`src/rtl/sisc_fetch.sv`:
```
// SISC instruction fetch stage: PC/IR ownership, req/ack instruction memory access,
// branch/jump PC loads (immediate or deferred until the in-flight fetch completes).
module sisc_fetch #(
  parameter int              AW       = 16,
  parameter logic [AW-1:0]   PC_RESET = '0,
  parameter int              TIMEOUT  = 15
) (
  input  logic          clk,
  input  logic          rst_f,
  input  logic          fetch_go,
  input  logic          br_load,
  input  logic          br_rel,
  input  logic [AW-1:0] br_target,
  output logic          imem_req,
  output logic [AW-1:0] imem_addr,
  input  logic [31:0]   imem_rdata,
  input  logic          imem_ack,
  output logic          ir_valid,
  output logic [3:0]    opcode,
  output logic [3:0]    mm,
  output logic [3:0]    rs,
  output logic [3:0]    rt,
  output logic [3:0]    rd,
  output logic [15:0]   imm,
  output logic [AW-1:0] pc_out,
  output logic          busy,
  output logic          fault
);

  typedef enum logic [1:0] {IDLE, WAIT, HOLD, FAULT} state_t;

  localparam int            CW      = 8;
  localparam logic [CW-1:0] TO_LAST = CW'(TIMEOUT - 1);

  state_t        state_q;
  logic [AW-1:0] pc_q;
  logic [AW-1:0] addr_q;
  logic [AW-1:0] pend_tgt_q;
  logic          pend_vld_q;
  logic [31:0]   ir_q;
  logic [CW-1:0] cnt_q;
  logic          req_q;
  logic          ir_valid_q;
  logic          busy_q;
  logic          fault_q;

  logic [AW-1:0] pc_inc_d;
  logic [AW-1:0] tgt_idle_d;
  logic [AW-1:0] tgt_wait_d;
  logic [AW-1:0] pc_ack_d;

  // While a fetch is outstanding the PC has not yet advanced, so relative
  // targets use PC+1 as the base to match what they would see after the ack.
  assign pc_inc_d   = pc_q + AW'(1);
  assign tgt_idle_d = br_rel ? pc_q + br_target : br_target;
  assign tgt_wait_d = br_rel ? pc_inc_d + br_target : br_target;

  always_comb begin
    pc_ack_d = pc_inc_d;
    if (br_load)
      pc_ack_d = tgt_wait_d;
    else if (pend_vld_q)
      pc_ack_d = pend_tgt_q;
  end

  always_ff @(posedge clk or negedge rst_f) begin
    if (!rst_f) begin
      state_q    <= IDLE;
      pc_q       <= PC_RESET;
      addr_q     <= '0;
      pend_tgt_q <= '0;
      pend_vld_q <= 1'b0;
      ir_q       <= '0;
      cnt_q      <= '0;
      req_q      <= 1'b0;
      ir_valid_q <= 1'b0;
      busy_q     <= 1'b0;
      fault_q    <= 1'b0;
    end else begin
      unique case (state_q)
        IDLE, HOLD: begin
          if (br_load)
            pc_q <= tgt_idle_d;
          if (fetch_go) begin
            state_q    <= WAIT;
            req_q      <= 1'b1;
            addr_q     <= br_load ? tgt_idle_d : pc_q;
            cnt_q      <= '0;
            ir_valid_q <= 1'b0;
            busy_q     <= 1'b1;
            pend_vld_q <= 1'b0;
          end
        end
        WAIT: begin
          if (imem_ack) begin
            state_q    <= HOLD;
            ir_q       <= imem_rdata;
            pc_q       <= pc_ack_d;
            req_q      <= 1'b0;
            ir_valid_q <= 1'b1;
            busy_q     <= 1'b0;
            pend_vld_q <= 1'b0;
          end else if (cnt_q == TO_LAST) begin
            state_q    <= FAULT;
            req_q      <= 1'b0;
            busy_q     <= 1'b0;
            fault_q    <= 1'b1;
            pend_vld_q <= 1'b0;
          end else begin
            cnt_q <= cnt_q + CW'(1);
            if (br_load) begin
              pend_vld_q <= 1'b1;
              pend_tgt_q <= tgt_wait_d;
            end
          end
        end
        default: begin
          // FAULT is terminal until reset.
          state_q <= FAULT;
        end
      endcase
    end
  end

  assign imem_req  = req_q;
  assign imem_addr = addr_q;
  assign ir_valid  = ir_valid_q;
  assign busy      = busy_q;
  assign fault     = fault_q;
  assign pc_out    = pc_q;
  assign opcode    = ir_q[31:28];
  assign mm        = ir_q[27:24];
  assign rs        = ir_q[23:20];
  assign rt        = ir_q[19:16];
  assign rd        = ir_q[15:12];
  assign imm       = ir_q[15:0];

endmodule

```
`config.mk`:
```
export PLATFORM = ihp-sg13g2
export DESIGN_NAME = sisc_fetch
export DESIGN_NICKNAME = d
export VERILOG_FILES = /design/src/rtl/sisc_fetch.sv
export SDC_FILE = /design/constraint.sdc
export NUM_CORES = 1
export LEC_CHECK = 0
export BUFFER_PORTS_ARGS = -buffer_cell sg13g2_buf_2
export CORE_ASPECT_RATIO = 1.1
export CORE_UTILIZATION = 58
export DETAILED_ROUTE_END_ITERATION = 10
export GPL_ROUTABILITY_DRIVEN = 0
export GPL_TIMING_DRIVEN = 0
export PLACE_DENSITY_LB_ADDON = 0.3
export SYNTH_ARGS = -nofsm -noshare
export SYNTH_HDL_FRONTEND = slang
export SYNTH_SLANG_ARGS = --single-unit
```
`constraint.sdc`:
```
create_clock -name clk -period 2.7 [get_ports clk]
set_input_delay 0.27 -clock clk [delete_from_list [all_inputs] [get_ports clk]]
set_output_delay 0.27 -clock clk [all_outputs]
set_load 0.05 [all_outputs]
```
# [After elaboration in Yosys (flattened, before gate mapping)]
# Index checks and enable logic that the tools add are counted.
[word_totals] word_cells=64 register_bits=94 out_inout_bits=72
[classes] addsub=4 n_eq_ne=9 bitwise=2 n_reduce_logical=13 n_mux=26
[ops] cell="$mux W16" count=6
[ops] cell="$add A16 B16 Y16" count=2
[ops] cell="$pmux W16 S2" count=1
[ops] cell="$mux W8" count=3
[ops] cell="$add A16 B1 Y16 const B" count=1
[ops] cell="$pmux W8 S2" count=1
[ops] cell="$reduce_and A3 Y1" count=4
[ops] cell="$add A8 B1 Y8 const B" count=1
[ops] cell="$eq A8 B4 Y1 const B" count=1
[ops] cell="$mux W1" count=8
[ops] cell="$ne A2 B2 Y1 const B" count=4
[ops] cell="$reduce_and A2 Y1" count=4
[ops] cell="$reduce_and A4 Y1" count=2
[ops] cell="$mux W2" count=3
[ops] cell="$pmux W1 S2" count=3
[ops] cell="$ne A4 B4 Y1 const B" count=1
[ops] cell="$pmux W2 S2" count=1
[ops] cell="$ne A3 B3 Y1 const B" count=1
[ops] cell="$eq A2 B1 Y1 const B" count=1
[ops] cell="$eq A2 B2 Y1 const B" count=1
[ops] cell="$logic_not A2 Y1" count=1
[ops] cell="$not A1 Y1" count=2
[ops] cell="$reduce_bool A2 Y1" count=1
[ops] cell="$reduce_or A2 Y1" count=1

# [Depth between registers and ports, before layout]
# Gate-level depths: netlist (run 1).
[logic_depth] ltp_word=6 depth_mapped=17

# [Worst setup path after synthesis (run 1)]
# No wires, ideal clock.
[synth_path] path_kind="flip-flop to flip-flop" start="reg pc_q[1], in the netlist pc_out[1]" end="reg pend_tgt_q[13]" period_less_slack_ps=2304 path_buffers=4 path_slack_ps=396 arrival_time_ps=2176 path_stages_with_launch=17 path_cell_list="dfrbpq_1 -> buf_16 -> and4_1 -> buf_4 -> and4_1 -> buf_2 -> and4_1 -> o21ai_1 -> a21oi_1 -> o21ai_1 -> or4_1 -> buf_4 -> a221oi_1 -> or3_1 -> a21oi_2 -> xnor2_1 -> o21ai_1"
[synth_via] elab_chain_len=3
[synth_lines] element="start: declaration" line_no="36" source="logic [AW-1:0] pc_q;"
[synth_lines] element="start signal: assignment" line_no="83" source="pc_q <= tgt_idle_d;"
[synth_lines] element="start signal: assignment" line_no="98" source="pc_q <= pc_ack_d;"
[synth_lines] element="$add A16 B1 Y16" line_no="54" source="assign pc_inc_d = pc_q + AW'(1);"
[synth_lines] element="$add A16 B16 Y16" line_no="56" source="assign tgt_wait_d = br_rel ? pc_inc_d + br_target : br_target;"
[synth_lines] element="$mux W16" line_no="56"
[synth_lines] element="end signal: assignment" line_no="113" source="pend_tgt_q <= tgt_wait_d;"
[synth_lines] element="end: declaration" line_no="38" source="logic [AW-1:0] pend_tgt_q;"
# Every way passes these cells.
# A chain may end at the register's enable or synchronous reset.

# [Worst setup path in the final report (run 1)]
[layout_path] start="reg pc_q[1], in the netlist pc_out[1]" end="reg pc_q[15], in the netlist pc_out[15]"
[layout_via] elab_chain_len=6
[layout_lines] element="$add A16 B1 Y16" line_no="54"
[layout_lines] element="$add A16 B16 Y16" line_no="56"
[layout_lines] element="$mux W16" line_no="56"
[layout_lines] element="$mux W16" line_no="60" source="if (br_load)"
[layout_lines] element="$mux W16" line_no="95" source="if (imem_ack) begin"
[layout_lines] element="$pmux W16 S2 *" line_no="80" source="unique case (state_q)"
# Every way passes the cells marked *; elsewhere a longest branch is shown, timed or not. The select of a mux whose other input is x is not followed.

==> results of run 1 <==
per-layer routing:
| layer | part of all wire (%) | vias up |
|---|---|---|
| Metal3 | 44 | 400 |
| Metal4 | 7.8 | 8 |
| Metal1 | - | 3589 |
| Metal2 | 48 | 3457 |
| Metal5 | 0.25 | - |
synthesized netlist by cell type:
cell type | number | area, µm²
or4_1 | 2 | 29.0
nand3b_1 | 4 | 50.8
and3_1 | 7 | 88.9
nor2_1 | 75 | 544
buf_4 | 8 | 116
buf_2 | 12 | 109
xnor2_1 | 33 | 479
nand2b_1 | 18 | 163
nand3_1 | 44 | 399
nand4_1 | 8 | 87.1
or3_1 | 7 | 88.9
a21o_1 | 11 | 140
and4_1 | 5 | 72.6
and2_1 | 16 | 145
nor3_1 | 20 | 181
inv_1 | 37 | 201
xor2_1 | 12 | 174
nor4_2 | 2 | 43.5
o21ai_1 | 124 | 1120
buf_16 | 2 | 90.7
nor2b_1 | 8 | 72.6
a21oi_1 | 63 | 572
a21oi_2 | 4 | 58.1
nor4_1 | 1 | 10.9
buf_1 | 66 | 479
a22oi_1 | 27 | 293
nand2_2 | 1 | 10.9
or2_1 | 4 | 36.3
nor3_2 | 1 | 16.3
nor2_2 | 2 | 21.8
mux2_1 | 57 | 1030
buf_8 | 5 | 118
nand2_1 | 90 | 653
dfrbpq_1 | 94 | 4600
a221oi_1 | 19 | 276
through the flow:
stage,setup slack [ps],cell area [µm²]
6_report,116,15000
5_1_grt,-19.1,15000
4_1_cts,6.81,14900
3_5_place_dp,-53.5,14200
3_3_place_gp,165,13600
2_1_floorplan,396,12600
state kept, by name, summed over array words and instances (netlist names):
signal and count:
ir_q 32, imem_addr 16, pc_out 16, pend_tgt_q 16, cnt_q 8, state_q 2, busy 1, fault 1
ir_valid 1, pend_vld_q 1
worst min-delay path by stage:
stage                           endpoint  slack, ps  depth (start not counted)
after floorplan           pend_tgt_q[10]        260                          2
after global placement    pend_tgt_q[10]        270                          2
after detailed placement   imem_addr[14]        280                          2
after CTS                       ir_q[31]        150                          2
after global routing            ir_q[24]        140                          2
final                           ir_q[14]        170                          2
kinds of logic after synthesis:
family                 after synthesis
flip-flops                          94
XOR/XNOR                            45
buffers and inverters              130
multiplexers                        57
AO/OA/AOI/OAI                      248
AND/OR/NAND/NOR                    315
worst max-delay path, cell delays in order, from the launching register on:
cell and delay (ps):
dfrbpq_1 230, buf_16 100, and4_1 180, buf_4 130, and4_1 160, buf_2 90, buf_4 100, buf_2 140
nor3_1 70, o21ai_1 100, a21oi_1 80, o21ai_1 110, or4_1 140, buf_4 110, a22oi_1 100, o21ai_1 150
mux2_1 190, xor2_1 120, o21ai_1 130
final cells by class:
type,instances,area share [%]
Clock inverter,2,0.0726
Multi-Input combinational cell,665,45.8
Buffer,93,6.09
Inverter,37,1.34
Sequential cell,94,30.7
Clock buffer,17,5.00
Timing Repair Buffer,196,10.9
power by group through the flow:
| stage | sequential (mW) | combinational [mW] | clock (mW) |
|---|---|---|---|
| after detailed placement | 2.96 | 4.08 | 0 |
| after global routing | 3.00 | 4.49 | 1.38 |
| after global placement | 2.94 | 3.93 | 0 |
| after CTS | 2.96 | 4.13 | 1.33 |
| after floorplan | 3.70 | 2.21 | 0 |
| final | 2.96 | 4.18 | 1.32 |
repair_timing:
action / in CTS / in global routing
setup endpoints to repair: 4 / 14
setup buffers: 1 / 6
pin swaps: 1 / 4
gates resized for setup: 0 / 4
hold buffers: 0 / 0
==> metrics.md, run 1 <==
| Metric | Value |
|---|---|
| GR Layer Usage Metal4 | 0.433% |
| Grt ovf | 0 |
| Core Region | 21,200 µm² |
| Grt Metal2 use | 33.5% |
| # rows | 40 |
| DRT iter0 DRCs | 684 |
| Pin count of the biggest net entering global routing | 17 |
| Fraction of layout cells with a size suffix above 1 | 15.8% |
| Mapped cell area | 12,600 µm² |
| Worst endpoint required time | 2850 ps |
| Total Power | 8.47 mW |
| Clk pwr share | 15.6% |
| Min-delay src | imem_rdata[14] |
| Sw Pwr | 3.31 mW |
| Buffers on Ports | 112 |
| Max cap viols | 0 |
| Sw Ratio | 39.1% |
| CP Launch Point | pc_out[1] |
| Area of the multi-input gates | 6870 µm² |
| Critical path capture point type | register |
| DR DRC count | 0 |
| Largest family of logic cells by synthesized area | simple AND/OR/NAND/NOR gates |
| Worst setup path end | pc_out[15] |
| Pins Over Slew Limit | 0 |
| Reg2Reg Depth | 18 |
| Max VDD drop | 6.33 mV |
| Post-synthesis register bit count | 94 |
| Synth cell types | 35 |
| # clock sinks | 94 |
| Nets | 1,158 |
| Clk slew on worst S/H paths | 30 ps |
| R2r setup slk | 120 ps |
| Post-synthesis mux area share | 8.22% |
| Routed Metal2 length | 15,800 µm |
| Worst skew pair latency | 300 ps |
| Dpl hpwl | 25,200 µm |
| Critical Path Fanout Max | 8 |
| Vert. Die Dim | 190 µm |
| Clock Path Buffers | 2 |
| Most common cell after layout, fill and taps aside | buf_1 |
| Commonest non-fill, non-tap cells in the layout | buf_1 (143), buf_2 (131), o21ai_1 (124) |
| Setup TNS | 0 ps |
| H-tree level count | 4 |
| Combinational Power Share | 49.4% |
| Min-delay worst type | input pin to register |
| Final setup fails | 0 |
| Simple-gate area share of the yosys netlist | 21.6% |
| Startpoint Class | register |
| Vias in the first global route | 6,864 |
| TritonCTS clock tree | built |
| Vias post-DR | 7,454 |
| Root buffer cell | buf_8 |
| Failing checks | max-fanout violations |
| Die ar. | 33,200 µm² |
| Skew final | 5.71 ps |
| Status | finished, violations left |
| Worst-margin pin slew | 326 ps |
| Area grow syn2layout | 19.1% |
| Crit Path Category | register to register |
| Power Dens Cells | 565 nW/µm² |
| Warnings, synthesis | 1 |
| Cts bufs inserted | 17 |
| Worst Path Arrival | 2740 ps |
| Sequential-to-total area share from yosys stat | 36.6% |
| DR WL Metal4 | 2560 µm |
| Antenna violations before repair | 0 |
| Grt Metal3 use | 19.7% |
| Final-report hold violation count | 0 |
| DP Cell Count | 1,078 |
| Sequential power share | 35.0% |
| Reg2reg end | pc_out[15] |
| Non-filler cells, final | 1,104 |
| Fin util | 70.7% |
| Vias per cell | 6.75 |
| Post-Syn Area per Cell | 14.2 µm² |
| Complex-gate fraction of the synthesized area | 19.6% |
| Hold_ws | 168 ps |
| Die width | 175 µm |
| GR Util All Layers | 13.0% |
| Routed wl Metal3 | 14,200 µm |
| Cell count after synthesis | 889 |
| # diodes | 0 |
| Fmax achieved | 387 MHz |
| LEAKAGE | 491 nW |
| WL final | 32,600 µm |
| Xor/xnor share of the synthesized area | 5.19% |
| I/O pin count | 126 |
| Filler cell count | 998 |
| Final worst-path cycle share | 95.7% |
| Slew margin rel. | 87.0% |
| Internal | 5.15 mW |
| Num tapcells | 0 |
| Sequential cell area | 4600 µm² |
| Number of max-fanout violations in the final report | 1 |
| Wire length per cell | 29.5 µm |
| Launching point of the worst reg2reg path | pc_out[1] |
| GR peak layer | Metal2 |
| Antenna-violating nets left | 0 |
| DRT Pass-1 Iters | 5 |
| Post-Syn Nets | 943 |
| First-pass GRT wire length | 49,100 µm |
| Initial Util | 59.4% |
| Tmin final | 2580 ps |
(Power assumes the default switching activity.)
==> run 2, diff against run 1 <==
--- a/config.mk
+++ b/config.mk
@@ -6,11 +6,14 @@
 export NUM_CORES = 1
 export LEC_CHECK = 0
 export BUFFER_PORTS_ARGS = -buffer_cell sg13g2_buf_2
+export CELL_PAD_IN_SITES_DETAIL_PLACEMENT = 0
+export CELL_PAD_IN_SITES_GLOBAL_PLACEMENT = 2
 export CORE_ASPECT_RATIO = 1.1
-export CORE_UTILIZATION = 58
+export CORE_UTILIZATION = 37
 export DETAILED_ROUTE_END_ITERATION = 10
 export GPL_ROUTABILITY_DRIVEN = 0
 export GPL_TIMING_DRIVEN = 0
+export MAX_ROUTING_LAYER = Metal4
 export PLACE_DENSITY_LB_ADDON = 0.3
 export SYNTH_ARGS = -nofsm -noshare
 export SYNTH_HDL_FRONTEND = slang
==> run 2 against run 1 <==
The flow still finishes with violations (max-fanout violations). Clock power barely moved. Worst setup slack improved by 37 ps. Sequential cell count is the same. Hold slack got worse by 14 ps. Critical path depth stayed put. Routed wire length rose by 8.2%. Total power increased by 0.75%. Fmax grew 1.4%. Count of clock-buffer cells in the layout unchanged.
==> metrics.md, run 2 (synthesis results as in run 1) <==
| Metric | Value |
|---|---|
| Status | finished, violations left (unchanged) |
| Failing checks | max-fanout violations (unchanged) |
| Number of max-fanout violations in the final report | 1 (unchanged) |
| DP Worst Slack | -180 ps (was -53.5 ps) |
| Dpl hpwl | 27,900 µm (was 25,200 µm) |
| Worst-margin pin slew | 356 ps (was 326 ps) |
| WL final | 35,300 µm (was 32,600 µm) |
| Tmin final | 2550 ps (was 2580 ps) |
| Sw Pwr | 3.35 mW (was 3.31 mW) |
| Largest Register | ir_q (unchanged) |
| Area grow syn2layout | 19.8% (was 19.1%) |
| Vert. Die Dim | 228 µm (was 190 µm) |
| DP Cell Count | 1,079 (was 1,078) |
| # diodes | 0 (unchanged) |
| Worst skew pair latency | 310 ps (was 300 ps) |
| Cts bufs inserted | 17 (unchanged) |
| Die width | 211 µm (was 175 µm) |
| First-pass GRT wire length | 52,600 µm (was 49,100 µm) |
| Antenna-violating nets left | 0 (unchanged) |
| Slew margin rel. | 85.8% (was 87.0%) |
| Die ar. | 48,200 µm² (was 33,200 µm²) |
| Num tapcells | 0 (unchanged) |
| Grt ovf | 0 (unchanged) |
| Core Region | 33,100 µm² (was 21,200 µm²) |
| Buffers on Ports | 112 (unchanged) |
| Routed wl Metal3 | 16,900 µm (was 14,200 µm) |
| Pins Over Slew Limit | 0 (unchanged) |
| Startpoint Class | register (unchanged) |
| Worst Path Arrival | 2710 ps (was 2740 ps) |
| Final worst-path cycle share | 94.4% (was 95.7%) |
| Combinational Power Share | 49.8% (was 49.4%) |
| Routed Metal2 length | 17,400 µm (was 15,800 µm) |
| DRT iter0 DRCs | 419 (was 684) |
| GR Util All Layers | 13.5% (was 13.0%) |
| Commonest non-fill, non-tap cells in the layout | buf_1 (144), buf_2 (133), o21ai_1 (124) (was buf_1 (143), buf_2 (131), o21ai_1 (124)) |
| H-tree level count | 4 (unchanged) |
| Clk slew on worst S/H paths | 30 ps (about the same) |
| Non-filler cells, final | 1,109 (was 1,104) |
| RSZ-0062 raised after global routing | yes |
| Post-CTS Hold Fix Bufs | 0 (unchanged) |
| Fin util | 45.5% (was 70.7%) |
| Wire length per cell | 31.8 µm (was 29.5 µm) |
| Final setup fails | 0 (unchanged) |
| Final-report hold violation count | 0 (unchanged) |
| Filler cell count | 2,086 (was 998) |
| Sequential power share | 34.5% (was 35.0%) |
| Vias post-DR | 7,115 (was 7,454) |
| Clock Path Buffers | 2 (unchanged) |
| Critical path capture point type | register (unchanged) |
| Root buffer cell | buf_8 (unchanged) |
| Nets | 1,163 (was 1,158) |
| DR DRC count | 0 (unchanged) |
| Critical Path Fanout Max | 8 (unchanged) |
| Antenna violations before repair | 0 (unchanged) |
| # rows | 50 (was 40) |
| Sw Ratio | 39.3% (was 39.1%) |
| Clk pwr share | 15.8% (was 15.6%) |
| Max cap viols | 0 (unchanged) |
| Skew final | 19.9 ps (was 5.71 ps) |
| Vias in the first global route | 7,225 (was 6,864) |
| Largest register FFs | 32 (unchanged) |
| Power Dens Cells | 566 nW/µm² (was 565 nW/µm²) |
| Fraction of layout cells with a size suffix above 1 | 16.7% (was 15.8%) |
| Most common cell after layout, fill and taps aside | buf_1 (unchanged) |
| Worst endpoint required time | 2860 ps (was 2850 ps) |
| DR WL Metal4 | 1010 µm (was 2560 µm) |
| Internal | 5.18 mW (was 5.15 mW) |
| DRT Pass-1 Iters | 4 (was 5) |
| Initial Util | 38.0% (was 59.4%) |
| Max VDD drop | 5.37 mV (was 6.33 mV) |
| Pin count of the biggest net entering global routing | 17 (unchanged) |
| Min-delay worst type | input pin to register (unchanged) |
| LEAKAGE | 1200 nW (was 491 nW) |
| # clock sinks | 94 (unchanged) |
| I/O pin count | 126 (unchanged) |
| Vias per cell | 6.42 (was 6.75) |
| Final worst slack | 152 ps (was 116 ps) |
| TritonCTS clock tree | built (unchanged) |
| Crit Path Category | register to register (unchanged) |
| Fmax achieved | 393 MHz (was 387 MHz) |
[run 2: worst paths after layout]
kind | start | cells after the start | to | slack, ps
max | pc_out[2] | 18 | pc_out[15] | 150
min in group asynchronous | rst_f | 2 | state_q[0] | 320
max in group asynchronous | rst_f | 6 | cnt_q[0] | 1400
min reg2reg | imem_addr[6] | 2 | imem_addr[6] | 280
min | imem_rdata[0] | 2 | ir_q[0] | 150
max reg2reg | pc_out[2] | 18 | pc_out[15] | 150
[run 2: worst max-delay path, cell delays in order, from the launching register on]
cell and delay [ps]:
dfrbpq_1 200, buf_8 90, and4_1 160, buf_4 130, and4_1 170, buf_2 100
buf_4 110, buf_4 130, nor3_1 50, o21ai_1 100, a21oi_1 80, o21ai_1 130
or4_1 150, buf_4 110, a22oi_1 90, o21ai_1 150, mux2_1 200, xor2_1 130
o21ai_1 130
[run 2: what timing repair did]
| item | in CTS | in global routing |
|---|---|---|
| gates resized for setup | 1 | 14 |
| gates cloned | 0 | 0 |
| endpoints found under the setup margin | 13 | 17 |
| setup buffers | 6 | 5 |
| pin swaps | 3 | 8 |
[run 2: through the flow]
step	hold WS (ps)	cell area, µm²	power [mW]	TNS, ps
after floorplan	260	12600	5.91	0
after global placement	269	13600	7.02	0
after detailed placement	276	14200	7.12	-1450
after CTS	111	15000	8.51	0
after global routing	109	15100	9.00	-66.9
final	154	15100	8.53	0
[run 2: routing by layer]
| layer | GRT usage, % | vias to the layer above | share of wire [%] |
|---|---|---|---|
| Metal1 | - | 3606 | - |
| Metal2 | 23.4 | 3349 | 49 |
| Metal3 | 16.2 | 160 | 48 |
| Metal4 | 0.00931 | 0 | 2.9 |
| Metal5 | - | - | 0 |
[run 2: final cells by class]
cell class	instances	area, µm²	share of cell area [%]
multi-input combinational	665	6900	45.8
sequential	94	4610	30.6
timing repair buffer	201	1690	11.2
buffer	93	913	6.05
clock buffer	17	749	4.97
inverter	37	201	1.34
clock inverter	2	10.9	0.0722
[run 2: power by group through the flow]
stage	logic [mW]	clock network (mW)	registers, mW
finish	4.24	1.34	2.94
global route	4.59	1.42	2.99
CTS	4.21	1.36	2.94
detailed placement	4.16	0	2.96
global placement	4.08	0	2.94
floorplan	2.21	0	3.70
==> run 3, diff against run 2 <==
==> constraint.sdc (replaced) <==
create_clock -name clk -period 2.7 [get_ports clk]
set_input_delay 0 -clock clk [delete_from_list [all_inputs] [get_ports clk]]
set_output_delay 0 -clock clk [all_outputs]
set_load 0.05 [all_outputs]
==> run 3 against run 2 <==
The run still ends with max-fanout violations unresolved. First-iteration DRC count fell by 3.1%. Non-clock buffer count increased by 36. Die area did not move. Clock skew barely moved. Global-route usage rose by 0.42 points. Count of clock-buffer cells in the layout unchanged. Sequential share of layout area fell by 1.1 points. Register-to-register slack barely moved. Clock power hardly changed. Critical path type unchanged.
==> metrics.md, run 3 (synthesis results as in run 1) <==
| Metric | Value |
|---|---|
| Worst Path Arrival | 2710 ps (about the same) |
| Power Dens Cells | 548 nW/µm² (was 566 nW/µm²) |
| Final worst-path cycle share | 94.5% (was 94.4%) |
| Critical path capture point type | register (unchanged) |
| Commonest non-fill, non-tap cells in the layout | buf_1 (144), buf_2 (133), o21ai_1 (124) (unchanged) |
| Critical Path Fanout Max | 8 (unchanged) |
| Die width | 211 µm (unchanged) |
| Grt ovf | 0 (unchanged) |
| Sequential power share | 34.3% (was 34.5%) |
| Fin area | 15,700 µm² (was 15,100 µm²) |
| Antenna violations before repair | 0 (unchanged) |
| First-pass GRT wire length | 54,300 µm (was 52,600 µm) |
| Antenna-violating nets left | 0 (unchanged) |
| Sw Ratio | 39.4% (was 39.3%) |
| Grt Metal2 use | 24.5% (was 23.4%) |
| Clk slew on worst S/H paths | 30 ps (about the same) |
| Final-report hold violation count | 0 (unchanged) |
| Number of max-fanout violations in the final report | 1 (unchanged) |
| Cell family with most CP delay | buffers and inverters (was compound AO/OA/AOI/OAI gates) |
| DRT iter0 DRCs | 406 (was 419) |
| Worst skew pair latency | 300 ps (was 310 ps) |
| Largest register FFs | 32 (unchanged) |
| DR DRC count | 0 (unchanged) |
| Fmax achieved | 392 MHz (was 393 MHz) |
| Core Region | 33,100 µm² (unchanged) |
| Nets | 1,199 (was 1,163) |
| Routed wl Metal3 | 17,200 µm (was 16,900 µm) |
| Sw Pwr | 3.38 mW (was 3.35 mW) |
| # diodes | 0 (unchanged) |
| Startpoint Class | register (unchanged) |
| H-tree level count | 4 (unchanged) |
| Vias in the first global route | 7,374 (was 7,225) |
| Tmin final | 2550 ps (about the same) |
| Pin count of the biggest net entering global routing | 17 (unchanged) |
| Cts bufs inserted | 17 (unchanged) |
| # clock sinks | 94 (unchanged) |
| GR Util All Layers | 13.9% (was 13.5%) |
| Slowest-stage cell, CP | dfrbpq_1 (unchanged) |
| Fraction of layout cells with a size suffix above 1 | 16.2% (was 16.7%) |
| Dpl hpwl | 27,900 µm (unchanged) |
| Most common cell after layout, fill and taps aside | buf_1 (unchanged) |
| Area of the multi-input gates | 6900 µm² (unchanged) |
| Final setup fails | 0 (unchanged) |
| Worst endpoint required time | 2860 ps (about the same) |
| Vert. Die Dim | 228 µm (unchanged) |
| Clock Path Buffers | 2 (unchanged) |
| Fin util | 47.3% (was 45.5%) |
| RSZ-0062 raised after global routing | yes (unchanged) |
| Num tapcells | 0 (unchanged) |
| Min-delay worst type | input pin to register (unchanged) |
| Internal | 5.20 mW (was 5.18 mW) |
| Clk pwr share | 15.6% (was 15.8%) |
| Slew margin rel. | 85.9% (was 85.8%) |
| LEAKAGE | 1180 nW (was 1200 nW) |
| Worst-margin pin slew | 353 ps (was 356 ps) |
| Setup TNS | 0 ps (unchanged) |
| Vias per cell | 6.38 (was 6.42) |
| Pins Over Slew Limit | 0 (unchanged) |
| Root buffer cell | buf_8 (unchanged) |
| Grt Metal3 use | 16.5% (was 16.2%) |
| Buffers on Ports | 112 (unchanged) |
| Max VDD drop | 5.58 mV (was 5.37 mV) |
| Filler cell count | 2,017 (was 2,086) |
| Vias post-DR | 7,305 (was 7,115) |
| Combinational Power Share | 50.0% (was 49.8%) |
| GR peak layer | Metal2 (unchanged) |
| Routed Metal2 length | 18,300 µm (was 17,400 µm) |
| WL final | 36,500 µm (was 35,300 µm) |
| I/O pin count | 126 (unchanged) |
| TritonCTS clock tree | built (unchanged) |
| Failing checks | max-fanout violations (unchanged) |
| Largest Register | ir_q (unchanged) |
| DRT Pass-1 Iters | 5 (was 4) |
| Area grow syn2layout | 24.4% (was 19.8%) |
| Die ar. | 48,200 µm² (unchanged) |
| DR WL Metal4 | 951 µm (was 1010 µm) |
| Bufs and invs on worst path | 6 (unchanged) |
| Crit Path Category | register to register (unchanged) |
| GR Layer Usage Metal4 | 0.00931% (unchanged) |
| Skew final | 19.6 ps (was 19.9 ps) |
| Max cap viols | 0 (unchanged) |
| Wire length per cell | 31.9 µm (was 31.8 µm) |
| Placed cell area | 14,200 µm² (unchanged) |
| Total Power | 8.59 mW (was 8.53 mW) |
| # rows | 50 (unchanged) |
| Cell Chain, Critical Path | buf_8 -> and4_1 -> buf_4 -> and4_1 -> buf_2 -> buf_4 -> buf_4 -> nor3_1 -> o21ai_1 -> a21oi_1 -> o21ai_1 -> or4_1 -> buf_4 -> a22oi_1 -> o21ai_1 -> mux2_1 -> xor2_1 -> o21ai_1 (unchanged) |
| Sequential cell area | 4610 µm² (unchanged) |
| Initial Util | 38.0% (unchanged) |
| Crit path largest cell delay | 200 ps (about the same) |
| Status | finished, violations left (unchanged) |
-- run 3: metrics by stage --
| step | hold WS [ps] | worst slack (ps) | std cells |
|---|---|---|---|
| after CTS | 10.8 | 51.9 | 1140 |
| after floorplan | 97.0 | 396 | 889 |
| final | 27.5 | 149 | 1145 |
| after global placement | 192 | 72.2 | 1001 |
| after detailed placement | 194 | -155 | 1079 |
| after global routing | 12.7 | -32.8 | 1145 |
-- run 3: what timing repair did --
action	in CTS	in global routing
pin swaps	3	8
hold endpoints to repair	37	0
setup buffers	6	5
gates cloned	0	0
hold buffers	36	0
gates resized for setup	1	14
setup endpoints to repair	13	17
-- run 3: final timing paths --
| kind | start | to | slack [ps] | depth (start not counted) |
|---|---|---|---|---|
| worst min register to register | imem_addr[6] | imem_addr[6] | 280 | 2 |
| worst max-delay path | pc_out[2] | pc_out[15] | 150 | 18 |
| max in group asynchronous | rst_f | cnt_q[0] | 1670 | 6 |
| min in group asynchronous | rst_f | state_q[0] | 50 | 2 |
| worst min-delay path | br_target[5] | pc_out[5] | 30 | 4 |
| worst max register to register | pc_out[2] | pc_out[15] | 150 | 18 |
-- run 3: worst reg2reg max path, stage delays in order (launching register included) --
cell	delay, ps
dfrbpq_1	200
buf_8	90
and4_1	160
buf_4	140
and4_1	170
buf_2	100
buf_4	110
buf_4	130
nor3_1	50
o21ai_1	100
a21oi_1	80
o21ai_1	130
or4_1	150
buf_4	110
a22oi_1	90
o21ai_1	140
mux2_1	200
xor2_1	130
o21ai_1	130
-- run 3: power by group through the flow --
stage                     sequential, mW  combinational [mW]  clock (mW)
after detailed placement            2.96                4.16           0
after CTS                           2.94                4.24        1.36
after global routing                2.99                4.64        1.42
after global placement              2.94                4.08           0
after floorplan                     3.70                2.21           0
final                               2.95                4.30        1.34
-- run 3: metal layers --
metal / share of wire (%) / vias up
Metal1: - / 3673
Metal2: 50 / 3483
Metal3: 47 / 149
Metal4: 2.6 / 0
Metal5: 0 / -
-- run 3: cell type report --
| cell class | count | area share, % |
|---|---|---|
| clock inverters | 2 | 0.0695 |
| plain buffers | 93 | 5.83 |
| multi-input cells | 665 | 44.1 |
| flip-flops and latches | 94 | 29.4 |
| repair buffers | 237 | 14.6 |
| inverters | 37 | 1.29 |
| clock buffers | 17 | 4.78 |
